==> src/rtl/mem_dma_if.sv <==
// RAM initiator port of the block-copy engine: address, write strobe/data, read strobe, registered read data.
// No latency of its own; read data returns one cycle after ram_rEn, set by the RAM.
// No backpressure: the RAM accepts one access every cycle.
interface mem_dma_if #(
    parameter int ADDR_W = 9,
    parameter int DATA_W = 32
);
    logic [ADDR_W-1:0] ram_addr;
    logic              ram_wEn;
    logic [DATA_W-1:0] ram_wDat;
    logic              ram_rEn;
    logic [DATA_W-1:0] ram_rDat;

    modport master (
        output ram_addr,
        output ram_wEn,
        output ram_wDat,
        output ram_rEn,
        input  ram_rDat
    );

    modport slave (
        input  ram_addr,
        input  ram_wEn,
        input  ram_wDat,
        input  ram_rEn,
        output ram_rDat
    );
endinterface

==> src/rtl/mem_dma.sv <==
// Block copy (or, with MEM_DMA_FILL_EN, block fill) of len words from src to dst through a single RAM port.
// Latency: done in cycle E0+2*len+1 for a copy, E0+len+1 for a fill, E0+1 when len=0.
// No backpressure: start is honoured only in IDLE and ignored otherwise; the RAM never stalls.
module mem_dma #(
    parameter int ADDR_W = 9,
    parameter int DATA_W = 32,
    parameter int LEN_W  = 10
) (
    input  logic              clock,
    input  logic              reset_n,
    input  logic              start,
    input  logic [ADDR_W-1:0] src,
    input  logic [ADDR_W-1:0] dst,
    input  logic [LEN_W-1:0]  len,
    input  logic              fill,
    input  logic [DATA_W-1:0] fill_val,
    output logic              busy,
    output logic              done,
    output logic [LEN_W-1:0]  count,
    mem_dma_if.master         ram
);

    typedef enum logic [1:0] {IDLE, RD, WR, DONE} state_t;

    state_t            state_q;
    state_t            state_d;
    logic [ADDR_W-1:0] src_q;
    logic [ADDR_W-1:0] dst_q;
    logic [LEN_W-1:0]  len_q;
    logic [LEN_W-1:0]  count_q;
    logic              last_word;
    logic              fill_mode;
    logic [DATA_W-1:0] fill_dat;

`ifdef MEM_DMA_FILL_EN
    logic              fill_q;
    logic [DATA_W-1:0] fill_val_q;

    always_ff @(posedge clock or negedge reset_n) begin
        if (!reset_n) begin
            fill_q     <= 1'b0;
            fill_val_q <= '0;
        end else if (state_q == IDLE && start) begin
            fill_q     <= fill;
            fill_val_q <= fill_val;
        end
    end

    assign fill_mode = fill_q;
    assign fill_dat  = fill_val_q;
`else
    logic unused_fill;
    assign unused_fill = ^{fill, fill_val};
    assign fill_mode   = 1'b0;
    assign fill_dat    = '0;
`endif

    assign last_word = (count_q + LEN_W'(1)) == len_q;
    assign count     = count_q;

    always_ff @(posedge clock or negedge reset_n) begin
        if (!reset_n) begin
            state_q <= IDLE;
        end else begin
            state_q <= state_d;
        end
    end

    always_comb begin
        state_d = state_q;
        case (state_q)
            IDLE: begin
                if (start) begin
                    if (len == '0) begin
                        state_d = DONE;
                    end else begin
`ifdef MEM_DMA_FILL_EN
                        state_d = fill ? WR : RD;
`else
                        state_d = RD;
`endif
                    end
                end
            end
            RD:      state_d = WR;
            WR:      state_d = last_word ? DONE : (fill_mode ? WR : RD);
            DONE:    state_d = IDLE;
            default: state_d = IDLE;
        endcase
    end

    // Operands are frozen for the whole transfer; count advances once per written word.
    always_ff @(posedge clock or negedge reset_n) begin
        if (!reset_n) begin
            src_q   <= '0;
            dst_q   <= '0;
            len_q   <= '0;
            count_q <= '0;
        end else if (state_q == IDLE && start) begin
            src_q   <= src;
            dst_q   <= dst;
            len_q   <= len;
            count_q <= '0;
        end else if (state_q == WR) begin
            count_q <= count_q + LEN_W'(1);
        end
    end

    always_comb begin
        busy         = 1'b0;
        done         = 1'b0;
        ram.ram_addr = '0;
        ram.ram_wEn  = 1'b0;
        ram.ram_wDat = '0;
        ram.ram_rEn  = 1'b0;
        case (state_q)
            RD: begin
                busy         = 1'b1;
                ram.ram_rEn  = 1'b1;
                ram.ram_addr = src_q + ADDR_W'(count_q);
            end
            WR: begin
                busy         = 1'b1;
                ram.ram_wEn  = 1'b1;
                ram.ram_addr = dst_q + ADDR_W'(count_q);
                ram.ram_wDat = fill_mode ? fill_dat : ram.ram_rDat;
            end
            DONE:    done = 1'b1;
            default: ;
        endcase
    end

endmodule

==> src/flat_wrapper.sv <==
// flat-port wrapper written by rule: the top's interface ports become plain ports
module mem_dma_flat 
#(
    parameter int ADDR_W = 9,
    parameter int DATA_W = 32,
    parameter int LEN_W  = 10
)
  (clock, reset_n, start, src, dst, len, fill, fill_val, busy, done, count, ram_ram_addr, ram_ram_wEn, ram_ram_wDat, ram_ram_rEn, ram_ram_rDat);
  mem_dma_if #(.ADDR_W(ADDR_W), .DATA_W(DATA_W)) ram_i ();
  input  logic clock;
  input  logic reset_n;
  input  logic start;
  input  logic [ADDR_W-1:0] src;
  input  logic [ADDR_W-1:0] dst;
  input  logic [LEN_W-1:0] len;
  input  logic fill;
  input  logic [DATA_W-1:0] fill_val;
  output logic busy;
  output logic done;
  output logic [LEN_W-1:0] count;
  output wire logic [$bits(ram_i.ram_addr)-1:0] ram_ram_addr;
  output wire logic [$bits(ram_i.ram_wEn)-1:0] ram_ram_wEn;
  output wire logic [$bits(ram_i.ram_wDat)-1:0] ram_ram_wDat;
  output wire logic [$bits(ram_i.ram_rEn)-1:0] ram_ram_rEn;
  input wire logic [$bits(ram_i.ram_rDat)-1:0] ram_ram_rDat;
  assign ram_ram_addr = ram_i.ram_addr;
  assign ram_ram_wEn = ram_i.ram_wEn;
  assign ram_ram_wDat = ram_i.ram_wDat;
  assign ram_ram_rEn = ram_i.ram_rEn;
  assign ram_i.ram_rDat = ram_ram_rDat;
  mem_dma #(.ADDR_W(ADDR_W), .DATA_W(DATA_W), .LEN_W(LEN_W)) u_core (.clock(clock), .reset_n(reset_n), .start(start), .src(src), .dst(dst), .len(len), .fill(fill), .fill_val(fill_val), .busy(busy), .done(done), .count(count), .ram(ram_i));
endmodule
==> config.mk <==
export PLATFORM = ihp-sg13g2
export DESIGN_NAME = mem_dma_flat
export DESIGN_NICKNAME = d
export VERILOG_FILES = /design/src/rtl/mem_dma_if.sv /design/src/rtl/mem_dma.sv /design/src/flat_wrapper.sv
export SDC_FILE = /design/constraint.sdc
export NUM_CORES = 1
export LEC_CHECK = 0
export ABC_AREA = 1
export BUFFER_PORTS_ARGS = -buffer_cell sg13g2_buf_2
export CELL_PAD_IN_SITES_DETAIL_PLACEMENT = 0
export CELL_PAD_IN_SITES_GLOBAL_PLACEMENT = 2
export CORE_MARGIN = 17
export CORE_UTILIZATION = 27
export CTS_BUF_LIST = sg13g2_buf_4
export DETAILED_ROUTE_END_ITERATION = 10
export PLACE_DENSITY_LB_ADDON = 0.1
export SYNTH_ARGS = -nofsm -noshare
export SYNTH_HDL_FRONTEND = slang
export SYNTH_SLANG_ARGS = --single-unit
==> constraint.sdc <==
create_clock -name clock -period 1.6 [get_ports clock]
set_input_delay 0.08 -clock clock [delete_from_list [all_inputs] [get_ports clock]]
set_output_delay 0.08 -clock clock [all_outputs]
set_load 0.01 [all_outputs]
==> ihp-sg13g2_excerpts/config.mk <==
# From ihp-sg13g2/config.mk (excerpt)
# A value set with ?= is a default, which the design's own settings replace.
export DONT_USE_CELLS += \
sg13g2_lgcp_1 \
sg13g2_sighold \
sg13g2_slgcp_1 \
sg13g2_dfrbp_2
export IO_PLACER_V ?= Metal2
export IO_PLACER_H ?= Metal3
export CORE_MARGIN ?= 17.5
export PLACE_DENSITY ?= 0.65
export MIN_ROUTING_LAYER    ?= Metal2
export MAX_ROUTING_LAYER    ?= Metal5
==> ihp-sg13g2_excerpts/tech.lef <==
# From ihp-sg13g2/lef/sg13g2_tech.lef (excerpt)
LAYER Metal1
  TYPE ROUTING ;
  DIRECTION HORIZONTAL ;
  PITCH 0.42 ;
  WIDTH 0.16 ;
END Metal1
LAYER Metal2
  TYPE ROUTING ;
  DIRECTION VERTICAL ;
  PITCH 0.48 ;
  WIDTH 0.20 ;
END Metal2
LAYER Metal3
  TYPE ROUTING ;
  DIRECTION HORIZONTAL ;
  PITCH 0.42 ;
  WIDTH 0.20 ;
END Metal3
LAYER Metal4
  TYPE ROUTING ;
  DIRECTION VERTICAL ;
  PITCH 0.48 ;
  WIDTH 0.20 ;
END Metal4
LAYER Metal5
  TYPE ROUTING ;
  DIRECTION HORIZONTAL ;
  PITCH 0.42 ;
  WIDTH 0.20 ;
END Metal5
# From ihp-sg13g2/lef/sg13g2_stdcell.lef (excerpt)
SITE CoreSite
  CLASS CORE ;
  SIZE 0.48 BY 3.78 ;
END CoreSite
==> ihp-sg13g2_excerpts/setRC.tcl <==
# From ihp-sg13g2/setRC.tcl (excerpt)
# kohm/um and pF/um, for estimates until the routed wires are extracted.
set_layer_rc -layer Metal2 -resistance 2.53519E-03 -capacitance 1.69121E-04
set_layer_rc -layer Metal3 -resistance 1.54329E-03 -capacitance 1.82832E-04
set_layer_rc -layer Metal4 -resistance 6.31424E-04 -capacitance 1.66454E-04
set_layer_rc -layer Metal5 -resistance 6.84051E-04 -capacitance 8.57431E-05
set_wire_rc -signal -resistance 2.07259E-03 -capacitance 1.73072E-04
set_wire_rc -clock -resistance 2.48603E-03 -capacitance 1.44812E-04
==> ihp-sg13g2_excerpts/cells.lib <==
/* Excerpt of the cell library that the flow read, with its values unchanged. It holds, for a
   selection of cell families, the type with the most instances after synthesis of the first run.
   Some cells of the worst setup path after layout of the first run are included. Some of that
   path's arcs have their delay table, with only the index points near the path's slews and loads.
   Of an arc's conditions, only those that set its delay on the path are kept. Further tables are
   examples, with their first few index points only. Everything else is left out. */
/* ihp-sg13g2/lib/sg13g2_stdcell_typ_1p20V_25C.lib */
library (sg13g2_stdcell_typ_1p20V_25C) {
  delay_model : table_lookup;
  capacitive_load_unit (1,pf);
  leakage_power_unit : "1pW";
  time_unit : "1ns";
  voltage_unit : "1V";
  nom_temperature : 25;
  nom_voltage : 1.2;
  operating_conditions (sg13g2_stdcell_typ_1p20V_25C) {
    process : 1;
    temperature : 25;
    voltage : 1.2;
  }
  lu_table_template (TIMING_DELAY_7x7ds1) {
    variable_1 : input_net_transition;
    variable_2 : total_output_net_capacitance;
  }
  power_lut_template (passive_POWER_7x1ds1) {
    variable_1 : input_transition_time;
  }
  cell (sg13g2_buf_2) {
    area : 9.072;
    pin (X) {
      direction : "output";
      function : "A";
      timing () {
        related_pin : "A";
        timing_sense : positive_unate;
        timing_type : combinational;
        cell_rise (TIMING_DELAY_7x7ds1) {
          index_1 ("0.0186, 0.0966");
          index_2 ("0.001, 0.0468");
          values ( \
            "0.0560683, 0.126202", \
            "0.0935084, 0.164723" \
          );
        }
      }
    }
    pin (A) {
      direction : "input";
      capacitance : 0.00261926;
    }
  }
  cell (sg13g2_dfrbpq_1) {
    area : 48.9888;
    cell_leakage_power : 510.516;
    pin (Q) {
      direction : "output";
      function : "IQ";
    }
    pin (CLK) {
      direction : "input";
      capacitance : 0.00276968;
      internal_power () {
        rise_power (passive_POWER_7x1ds1) {
          index_1 ("0.0186, 0.0966");
          values ( \
            "0.0110468, 0.0106605" \
          );
        }
      }
    }
    pin (D) {
      direction : "input";
      capacitance : 0.00141962;
    }
    pin (RESET_B) {
      direction : "input";
      capacitance : 0.00508666;
    }
    ff (IQ,IQN) {
      clear : "RESET_B'";
      clocked_on : "CLK";
      next_state : "D";
    }
  }
  cell (sg13g2_inv_4) {
    area : 10.8864;
    pin (Y) {
      direction : "output";
      function : "!(A)";
      timing () {
        related_pin : "A";
        timing_sense : negative_unate;
        timing_type : combinational;
        cell_rise (TIMING_DELAY_7x7ds1) {
          index_1 ("0.0186, 0.0966");
          index_2 ("0.001, 0.0936");
          values ( \
            "0.01671, 0.0844096", \
            "0.031066, 0.126824" \
          );
        }
      }
    }
    pin (A) {
      direction : "input";
      capacitance : 0.0112211;
    }
  }
  cell (sg13g2_mux2_1) {
    area : 18.144;
    cell_leakage_power : 246.339;
    pin (X) {
      direction : "output";
      function : "(!S*A0)+(S*A1)";
    }
    pin (A0) {
      direction : "input";
      capacitance : 0.00278055;
    }
    pin (A1) {
      direction : "input";
      capacitance : 0.00288461;
    }
    pin (S) {
      direction : "input";
      capacitance : 0.00505031;
    }
  }
  cell (sg13g2_nand2_1) {
    area : 7.2576;
    cell_leakage_power : 81.2456;
    pin (Y) {
      direction : "output";
      function : "!(A*B)";
      timing () {
        related_pin : "A";
        timing_sense : negative_unate;
        timing_type : combinational;
        cell_rise (TIMING_DELAY_7x7ds1) {
          index_1 ("0.0186, 0.0966");
          index_2 ("0.001, 0.0234");
          values ( \
            "0.022718, 0.0868603", \
            "0.0437056, 0.129513" \
          );
        }
      }
    }
    pin (A) {
      direction : "input";
      capacitance : 0.00288593;
    }
    pin (B) {
      direction : "input";
      capacitance : 0.00297812;
    }
  }
  cell (sg13g2_nor2b_1) {
    area : 9.072;
    cell_leakage_power : 130.258;
    pin (Y) {
      direction : "output";
      function : "!(A+!B_N)";
    }
    pin (A) {
      direction : "input";
      capacitance : 0.00292348;
    }
    pin (B_N) {
      direction : "input";
      capacitance : 0.00226593;
    }
  }
  cell (sg13g2_o21ai_1) {
    area : 9.072;
    cell_leakage_power : 126.64;
    pin (Y) {
      direction : "output";
      function : "!((A1+A2)*B1)";
      timing () {
        related_pin : "A2";
        timing_sense : negative_unate;
        timing_type : combinational;
        cell_rise (TIMING_DELAY_7x7ds1) {
          index_1 ("0.0186, 0.0966");
          index_2 ("0.001, 0.0234");
          values ( \
            "0.0584838, 0.216364", \
            "0.0878974, 0.251992" \
          );
        }
      }
    }
    pin (A1) {
      direction : "input";
      capacitance : 0.00337155;
    }
    pin (A2) {
      direction : "input";
      capacitance : 0.0033406;
    }
    pin (B1) {
      direction : "input";
      capacitance : 0.00320963;
    }
  }
  cell (sg13g2_xor2_1) {
    area : 14.5152;
    pin (X) {
      direction : "output";
      function : "(A^B)";
      timing () {
        related_pin : "B";
        timing_sense : positive_unate;
        timing_type : combinational;
        when : "!A";
        cell_rise (TIMING_DELAY_7x7ds1) {
          index_1 ("0.0186, 0.0966, 0.174");
          index_2 ("0.001, 0.0234");
          values ( \
            "0.0748588, 0.203347", \
            "0.106176, 0.236836", \
            "0.127468, 0.258204" \
          );
        }
      }
    }
    pin (A) {
      direction : "input";
      capacitance : 0.00574527;
    }
    pin (B) {
      direction : "input";
      capacitance : 0.00513561;
    }
  }
}
The excerpt's cells in the synthesized netlist of the first run
{"lib_cell": "nand2_1", "count": 41, "area_um2": 297.6}
{"lib_cell": "dfrbpq_1", "count": 40, "area_um2": 1959.6}
{"lib_cell": "nor2b_1", "count": 40, "area_um2": 362.9}
{"lib_cell": "mux2_1", "count": 27, "area_um2": 489.9}
{"lib_cell": "o21ai_1", "count": 25, "area_um2": 226.8}
{"lib_cell": "xor2_1", "count": 8, "area_um2": 116.1}
{"lib_cell": "inv_4", "count": 1, "area_um2": 10.9}
{"lib_cell": "types not in the excerpt (18)", "count": 90, "area_um2": 832.8}
{"lib_cell": "total", "count": 272, "area_um2": 4296.5}

Cell delays on the worst setup path of the routed design of the first run
Loads are pin plus wire capacitance. Wire resistance can move a delay away from a plain table lookup.
{"block": "layout_launch", "path_type": "register to output", "launch_clock_arrival_ns": 0.2251}
{"lib_cell": "dfrbpq_2", "arc": "CLK -> Q", "edges": "rise -> fall", "input_wire_delay_ns": 0.0000, "in_slew_ns": 0.0425, "fanout": 2, "load_pF": 0.0174, "cell_delay_ns": 0.2005}
{"lib_cell": "inv_4", "arc": "A -> Y", "edges": "fall -> rise", "input_wire_delay_ns": 0.0004, "in_slew_ns": 0.0395, "fanout": 2, "load_pF": 0.0098, "cell_delay_ns": 0.0277}
{"lib_cell": "nand2_2", "arc": "A -> Y", "edges": "rise -> fall", "input_wire_delay_ns": 0.0001, "in_slew_ns": 0.0210, "fanout": 6, "load_pF": 0.0270, "cell_delay_ns": 0.0859}
{"lib_cell": "o21ai_1", "arc": "A2 -> Y", "edges": "fall -> rise", "input_wire_delay_ns": 0.0002, "in_slew_ns": 0.0902, "fanout": 1, "load_pF": 0.0054, "cell_delay_ns": 0.1173}
{"lib_cell": "buf_2", "arc": "A -> X", "edges": "rise -> rise", "input_wire_delay_ns": 0.0001, "in_slew_ns": 0.0954, "fanout": 2, "load_pF": 0.0198, "cell_delay_ns": 0.1219}
{"lib_cell": "xor2_1", "arc": "B -> X", "edges": "rise -> rise", "input_wire_delay_ns": 0.0006, "in_slew_ns": 0.0523, "fanout": 2, "load_pF": 0.0092, "cell_delay_ns": 0.1358}
{"lib_cell": "nand2_2", "arc": "A -> Y", "edges": "rise -> fall", "input_wire_delay_ns": 0.0000, "in_slew_ns": 0.1050, "fanout": 2, "load_pF": 0.0096, "cell_delay_ns": 0.0732}
{"lib_cell": "nand2_2", "arc": "A -> Y", "edges": "fall -> rise", "input_wire_delay_ns": 0.0001, "in_slew_ns": 0.0534, "fanout": 2, "load_pF": 0.0108, "cell_delay_ns": 0.0452}
{"lib_cell": "nand2_2", "arc": "A -> Y", "edges": "rise -> fall", "input_wire_delay_ns": 0.0002, "in_slew_ns": 0.0405, "fanout": 2, "load_pF": 0.0093, "cell_delay_ns": 0.0529}
{"lib_cell": "nand2_2", "arc": "A -> Y", "edges": "fall -> rise", "input_wire_delay_ns": 0.0001, "in_slew_ns": 0.0479, "fanout": 2, "load_pF": 0.0098, "cell_delay_ns": 0.0418}
{"lib_cell": "nand2_2", "arc": "A -> Y", "edges": "rise -> fall", "input_wire_delay_ns": 0.0001, "in_slew_ns": 0.0379, "fanout": 2, "load_pF": 0.0096, "cell_delay_ns": 0.0527}
{"lib_cell": "nand2_2", "arc": "A -> Y", "edges": "fall -> rise", "input_wire_delay_ns": 0.0000, "in_slew_ns": 0.0488, "fanout": 2, "load_pF": 0.0092, "cell_delay_ns": 0.0412}
{"lib_cell": "nand2_2", "arc": "A -> Y", "edges": "rise -> fall", "input_wire_delay_ns": 0.0001, "in_slew_ns": 0.0382, "fanout": 2, "load_pF": 0.0088, "cell_delay_ns": 0.0510}
{"lib_cell": "nand2_2", "arc": "A -> Y", "edges": "fall -> rise", "input_wire_delay_ns": 0.0000, "in_slew_ns": 0.0470, "fanout": 2, "load_pF": 0.0092, "cell_delay_ns": 0.0407}
{"lib_cell": "nand2_2", "arc": "A -> Y", "edges": "rise -> fall", "input_wire_delay_ns": 0.0001, "in_slew_ns": 0.0383, "fanout": 3, "load_pF": 0.0107, "cell_delay_ns": 0.0554}
{"lib_cell": "nand3_1", "arc": "A -> Y", "edges": "fall -> rise", "input_wire_delay_ns": 0.0001, "in_slew_ns": 0.0525, "fanout": 2, "load_pF": 0.0078, "cell_delay_ns": 0.0577}
{"lib_cell": "nand2_1", "arc": "A -> Y", "edges": "rise -> fall", "input_wire_delay_ns": 0.0001, "in_slew_ns": 0.0563, "fanout": 1, "load_pF": 0.0040, "cell_delay_ns": 0.0548}
{"lib_cell": "nand2_1", "arc": "A -> Y", "edges": "fall -> rise", "input_wire_delay_ns": 0.0000, "in_slew_ns": 0.0406, "fanout": 1, "load_pF": 0.0066, "cell_delay_ns": 0.0461}
{"lib_cell": "nand2_2", "arc": "A -> Y", "edges": "rise -> fall", "input_wire_delay_ns": 0.0001, "in_slew_ns": 0.0405, "fanout": 1, "load_pF": 0.0061, "cell_delay_ns": 0.0455}
{"lib_cell": "nor2b_2", "arc": "A -> Y", "edges": "fall -> rise", "input_wire_delay_ns": 0.0000, "in_slew_ns": 0.0340, "fanout": 1, "load_pF": 0.0044, "cell_delay_ns": 0.0452}
{"lib_cell": "buf_2", "arc": "A -> X", "edges": "rise -> rise", "input_wire_delay_ns": 0.0000, "in_slew_ns": 0.0385, "fanout": 1, "load_pF": 0.0136, "cell_delay_ns": 0.0850}
{"block": "layout_capture", "t_arrival_ns": 1.7052, "t_required_ns": 1.5200, "path_slack_ns": -0.1852}

==> results of run 1 <==
## metal layers
layer	routed length [um]	vias up
Metal1	-	1271
Metal2	6690	911
Metal3	4290	10
Metal4	66	0
Metal5	0	-
## cell usage after synthesis (all sizes together)
cell type and n:
buf 10, a21oi 6, nor2b 41, nand4 3
nand2 50, xnor2 13, nor2 10, and2 1
or2 1, nor4 2, o21ai 25, nand3 6
nor3 3, inv 23, dfrbpq 40, a22oi 1
nand2b 2, mux2 27, xor2 8
## path summary, 6_finish.rpt
check	depth (start not counted)	from	slack [ns]	end
setup / recovery	20	u_core.state_q[0]	-0.19	ram_ram_addr[8]
hold / removal	3	dst[2]	0.03	u_core.dst_q[2]
max in group asynchronous	3	reset_n	1.04	u_core.dst_q[1]
min in group asynchronous	1	reset_n	0.11	u_core.dst_q[3]
setup reg to reg	11	u_core.count[2]	0.13	u_core.state_q[1]
hold reg to reg	2	u_core.dst_q[2]	0.29	u_core.dst_q[2]
## worst min-delay path, stage by stage
cell	delay, ns
buf_2	0.05
nor2_1	0.03
a21oi_1	0.03
## layout make-up
cell class | instances | area [sq um] | share of cell area
inverter | 23 | 132 | 0.0222
multi-input combinational | 199 | 2170 | 0.364
clock buffer | 9 | 131 | 0.0219
sequential | 40 | 1960 | 0.329
timing repair buffer | 183 | 1570 | 0.263
## logic make-up (layout without fill, tap and decap cells)
| family | Yosys count | in the layout | share of synthesized area |
|---|---|---|---|
| AND/OR/NAND/NOR | 119 | 119 | 0.240 |
| flip-flops | 40 | 40 | 0.456 |
| buffers and inverters | 33 | 215 | 0.0511 |
| AO/OA/AOI/OAI | 32 | 32 | 0.0680 |
| multiplexers | 27 | 27 | 0.114 |
| XOR/XNOR | 21 | 21 | 0.0709 |
## stage by stage
stage               cells  setup slack [ns]
floorplan             272             0.157
global placement      430           -0.0215
detailed placement    430           -0.0132
CTS                   462            -0.251
global route          454            -0.372
finish                454            -0.185
## where the power goes
part	total, mW	switching, mW	internal (mW)
clock	0.424	0.217	0.206
combinational	2.03	1.03	1.01
sequential	2.05	0.143	1.91
## registers in the layout, indices dropped and copies added, names as in the netlist
name	flops
u_core.dst_q	9
u_core.len_q	10
u_core.src_q	9
u_core.count	10
u_core.state_q	2
## what timing repair did
item                                    in CTS  in global routing
gates resized for setup                      3                 22
endpoints found under the setup margin       8                 10
pin swaps                                    2                 15
setup buffers                               23                 11
==> reports/results.ini, run 1 <==
[outcome]
status=finished with violations
violations=setup timing

[synthesis]
yosysUniqueCellTypes=25
synth_nets=368
seq_area_frac_synth=0.456
synth_cells=272
yosys.area.top_type=dfrbpq_1
ys_top_cells_by_area=dfrbpq_1 46%, mux2_1 11%, nor2b_1 8.4%, nand2_1 6.9%, o21ai_1 5.3%
ys.warnings.count=1
ys_ff_latch=40
avgSynthCellArea_sq_um=15.8
synth.top_cell.area_share=0.456
synth_area_sq_um=4300

[cts]
clk_transition_reported_paths_ns=0.04
clk_path_buf_depth=2
postCtsHoldBufs=0
cts_root_buf=buf_4
cts_buffers=9
clkLatencyLatePin_ns=0.23
cts_tree=built
h-tree-depth=3
clock-sinks=40

[die]
die_y_um=160
pin_count=151
fp-row-count=32
coreArea_sq_um=15200
n_tap_cell=0
die-area_sq_um=25600
initial_utilization=0.282
die-width_um=160

[worst_setup_path]
crit_path_end_kind=output pin
worst-path-buf-inv=3
crit_required_ns=1.52
slowest_delay_ns=0.20
critPathTopFamily=simple AND/OR/NAND/NOR gates
path_cells=inv_4 -> nand2_2 -> o21ai_1 -> buf_2 -> xor2_1 -> nand2_2 -> nand2_2 -> nand2_2 -> nand2_2 -> nand2_2 -> nand2_2 -> nand2_2 -> nand2_2 -> nand2_2 -> nand3_1 -> nand2_1 -> nand2_1 -> nand2_2 -> nor2b_2 -> buf_2
startpoint_type=flop
cp.arrival_ns=1.71
slowest_stage=dfrbpq_2
crit_type=reg2out
cpMostUsedCell=nand2_2
path_max_fanout=6

[global_routing]
grt_pass1_wl_um=16500
grt_max_degree=9
grt_overflow_total=0
gr-max-usage-layer=Metal2
grt_pass1_vias=2381
grt_use_metal2=0.158
antenna_found_initial=0
use_metal4=0
metal3_usage=0.0839
grt_usage=0.0583

[power_and_ir_drop]
power.density_nw_per_um2=756
total_power_mw=4.51
leakagePower_nw=598
vdd_drop_max_mv=10.8

[cells_and_area]
final_common_cell=buf_2
fin_area_sq_um=5960
fin_nets=552
nFillCells=1044
drive_above_1_share=0.366
area_growth_pct=38.8
postLayoutCoreUtil=0.392
mostFrequentLayoutCells=128 x buf_2, 54 x buf_1, 39 x nor2b_1
antenna_cells=0

[timing]
setup_tns_ns=-0.564
max_freq_ghz=0.560
slew_headroom=0.903
final_max_slew_viol_count=0
tightestPinTransition_ns=0.243
fin_crit_sh=1.12
drv_fanout=0
setup_viol=4
rsz0062_at_grt=true
hold_viol_final=0
fin_ws_ns=-0.185
period_needed_ns=1.79
finalClockSkew_ns=0.00423
timing.hold.ws_ns=0.0319

[placed_design]
placed_cell_area_sq_um=5640
portBuffers=117
gp_congestion=0.481
dp_hpwl_um=9250

[route]
first_pass_iters=4
avgRoutedWirePerCell_um=24.3
drtAntennaViolNets=0
avgViaCountPerCell=4.83
vias=2192
wl_um=11000
drc=0
drt_iter0_drc=62

[worst_hold_path]
hp-class=in2reg

[flow_run]
drv_cap=0

Power figures use the tool's default switching activity.
==> run 2: changes to the inputs <==
Settings changed: PLACE_DENSITY set to 0.79, PLACE_DENSITY_LB_ADDON 0.1 to not set.
==> run 2 against run 1 <==
The run still ends with setup timing unresolved. Final area shrank 0.64%. Critical path depth unchanged. Combinational power rose by 3%. Sequential share of layout area increased by 0.18 points. Utilization shrank 0.25 points. Critical path type unchanged. Critical endpoint unchanged. Largest cell class unchanged.
==> reports/results.ini, run 2 (same netlist as run 1, synthesis figures left out) <==
[outcome]
status=finished with violations
violations=setup timing

[placed_design]
pre_cts_ws_ns=-0.0141  ; -0.000881 ns
gp_congestion=0.500  ; +4.0%
portBuffers=117  ; unchanged
dp.cells=423  ; -1.6%
dp_hpwl_um=9180  ; -0.73%

[cells_and_area]
drive_above_1_share=0.363  ; -0.00241
antenna_cells=0  ; unchanged
final_common_cell=buf_2
fin_nets=544  ; -1.4%
stdcell_count=446  ; -1.8%
nFillCells=999  ; -4.3%
postLayoutCoreUtil=0.389  ; -0.00250
mostFrequentLayoutCells=125 x buf_2, 46 x buf_1, 39 x nor2b_1, 39 x dfrbpq_1, 35 x nand2_1
area_growth_pct=37.9

[timing]
drv_fanout=0  ; unchanged
fin_crit_sh=1.11  ; -0.00557
fin_ws_ns=-0.176  ; +0.00891 ns
slew_headroom=0.903  ; about the same
max_freq_ghz=0.563  ; +0.50%
setup_viol=3  ; -1
rsz0062_at_grt=true
tightestPinTransition_ns=0.244  ; +0.00162 ns
final_max_slew_viol_count=0  ; unchanged
setup_tns_ns=-0.427  ; +0.137 ns
finalClockSkew_ns=0.00559  ; +0.00136 ns
hold_viol_final=0  ; unchanged
period_needed_ns=1.78  ; -0.00891 ns

[worst_setup_path]
cpMostUsedCell=nand2_2
crit_type=reg2out
crit_required_ns=1.52  ; about the same
path_cells=inv_4 -> nand2_2 -> o21ai_1 -> buf_2 -> xor2_1 -> nand2_2 -> nand2_2 -> nand2_2 -> nand2_2 -> nand2_2 -> nand2_2 -> nand2_2 -> nand2_2 -> nand2_2 -> nand3_1 -> nand2_1 -> nand2_2 -> nand2_2 -> nor2b_2 -> buf_2
startpoint_type=flop
path_max_fanout=5  ; -1
slowest_stage=dfrbpq_2
crit_path_end_kind=output pin
slowest_delay_ns=0.20  ; about the same
cp.arrival_ns=1.70  ; about the same

[route]
vias=2298  ; +4.8%
first_pass_iters=4  ; unchanged
avgViaCountPerCell=5.15  ; +6.7%
avgRoutedWirePerCell_um=24.6  ; +0.96%
drc=0  ; unchanged
drtAntennaViolNets=0  ; unchanged
wl_um=11000  ; -0.82%
drt_iter0_drc=43  ; -31%

[cts]
clk_path_buf_depth=2  ; unchanged
cts_root_buf=buf_4
cts_tree=built
clkLatencyLatePin_ns=0.23  ; about the same
cts_buffers=9  ; unchanged
h-tree-depth=3  ; unchanged
postCtsHoldBufs=0  ; unchanged
clock-sinks=40  ; unchanged
clk_transition_reported_paths_ns=0.04  ; about the same

[power_and_ir_drop]
power.density_nw_per_um2=772  ; +2.0%
leakagePower_nw=609  ; +1.8%
vdd_drop_max_mv=7.82  ; -28%

[die]
fp-row-count=32  ; unchanged
n_tap_cell=0  ; unchanged
coreArea_sq_um=15200  ; unchanged
pin_count=151  ; unchanged
initial_utilization=0.282  ; unchanged
die_y_um=160  ; unchanged
die-width_um=160  ; unchanged
die-area_sq_um=25600  ; unchanged

[global_routing]
grt_overflow_total=0  ; unchanged
grt_usage=0.0585  ; +0.000268
grt_pass1_wl_um=16600  ; +0.61%
antenna_found_initial=0  ; unchanged
grt_max_degree=9  ; unchanged
grt_pass1_vias=2413  ; +1.3%

[flow_run]
drv_cap=0  ; unchanged

[worst_hold_path]
hp-class=in2reg

==> run 2: changes by cell type in the layout (fill, tap and decap cells not counted), sizes merged <==
cell,change
buf,-8
==> run 2: stage by stage <==
step | hold slack (ns) | total power [mW] | cell area, sq um
final | 0.0295 | 4.57 | 5920
after global routing | 0.0153 | 4.90 | 5920
after CTS | 0.0229 | 4.54 | 5870
after detailed placement | 0.265 | 3.99 | 5600
after global placement | 0.258 | 3.96 | 5600
after floorplan | 0.177 | 3.21 | 4300
==> run 2: layout make-up <==
class                      count  area [sq um]  share of cell area
timing repair buffer         175          1550               0.262
clock buffer                   9           131              0.0221
multi-input combinational    199          2150               0.363
inverter                      23           131              0.0221
sequential                    40          1960               0.331
==> run 2: what timing repair did <==
item,in CTS,in global routing
pin swaps,3,7
gates resized for setup,4,17
setup endpoints to repair,4,8
setup buffers,18,10
endpoints found under the hold margin,0,0
==> run 2: final timing paths <==
kind / slack, ns / from / endpoint / cells past startpoint
setup / recovery: -0.18 / u_core.state_q[0] / ram_ram_addr[8] / 20
hold / removal: 0.03 / dst[2] / u_core.dst_q[2] / 3
setup reg to reg: 0.15 / u_core.count[1] / u_core.state_q[1] / 9
hold reg to reg: 0.30 / u_core.dst_q[2] / u_core.dst_q[2] / 2
max in group asynchronous: 1.07 / reset_n / u_core.src_q[7] / 3
min in group asynchronous: 0.08 / reset_n / u_core.len_q[1] / 1
==> run 2: layer usage <==
| layer | up-vias | track usage | wire (um) |
|---|---|---|---|
| Metal4 | 0 | 0 | 107 |
| Metal1 | 1260 | - | - |
| Metal2 | 1024 | 0.157 | 6540 |
| Metal3 | 14 | 0.0857 | 4310 |
| Metal5 | - | 0 | 0 |
==> run 2: report_power, final <==
part | internal, mW | switching, mW | total [mW]
logic | 1.06 | 1.02 | 2.09
clock network | 0.206 | 0.225 | 0.431
registers | 1.91 | 0.145 | 2.05
total | 3.18 | 1.39 | 4.57
==> run 2: worst max-delay path: cells and delay by family (launching register included) <==
family,cells,cell delay [ns]
flops,1,0.20
simple gates,15,0.76
xor+xnor,1,0.13
buf+inv,3,0.23
compound gates,1,0.12
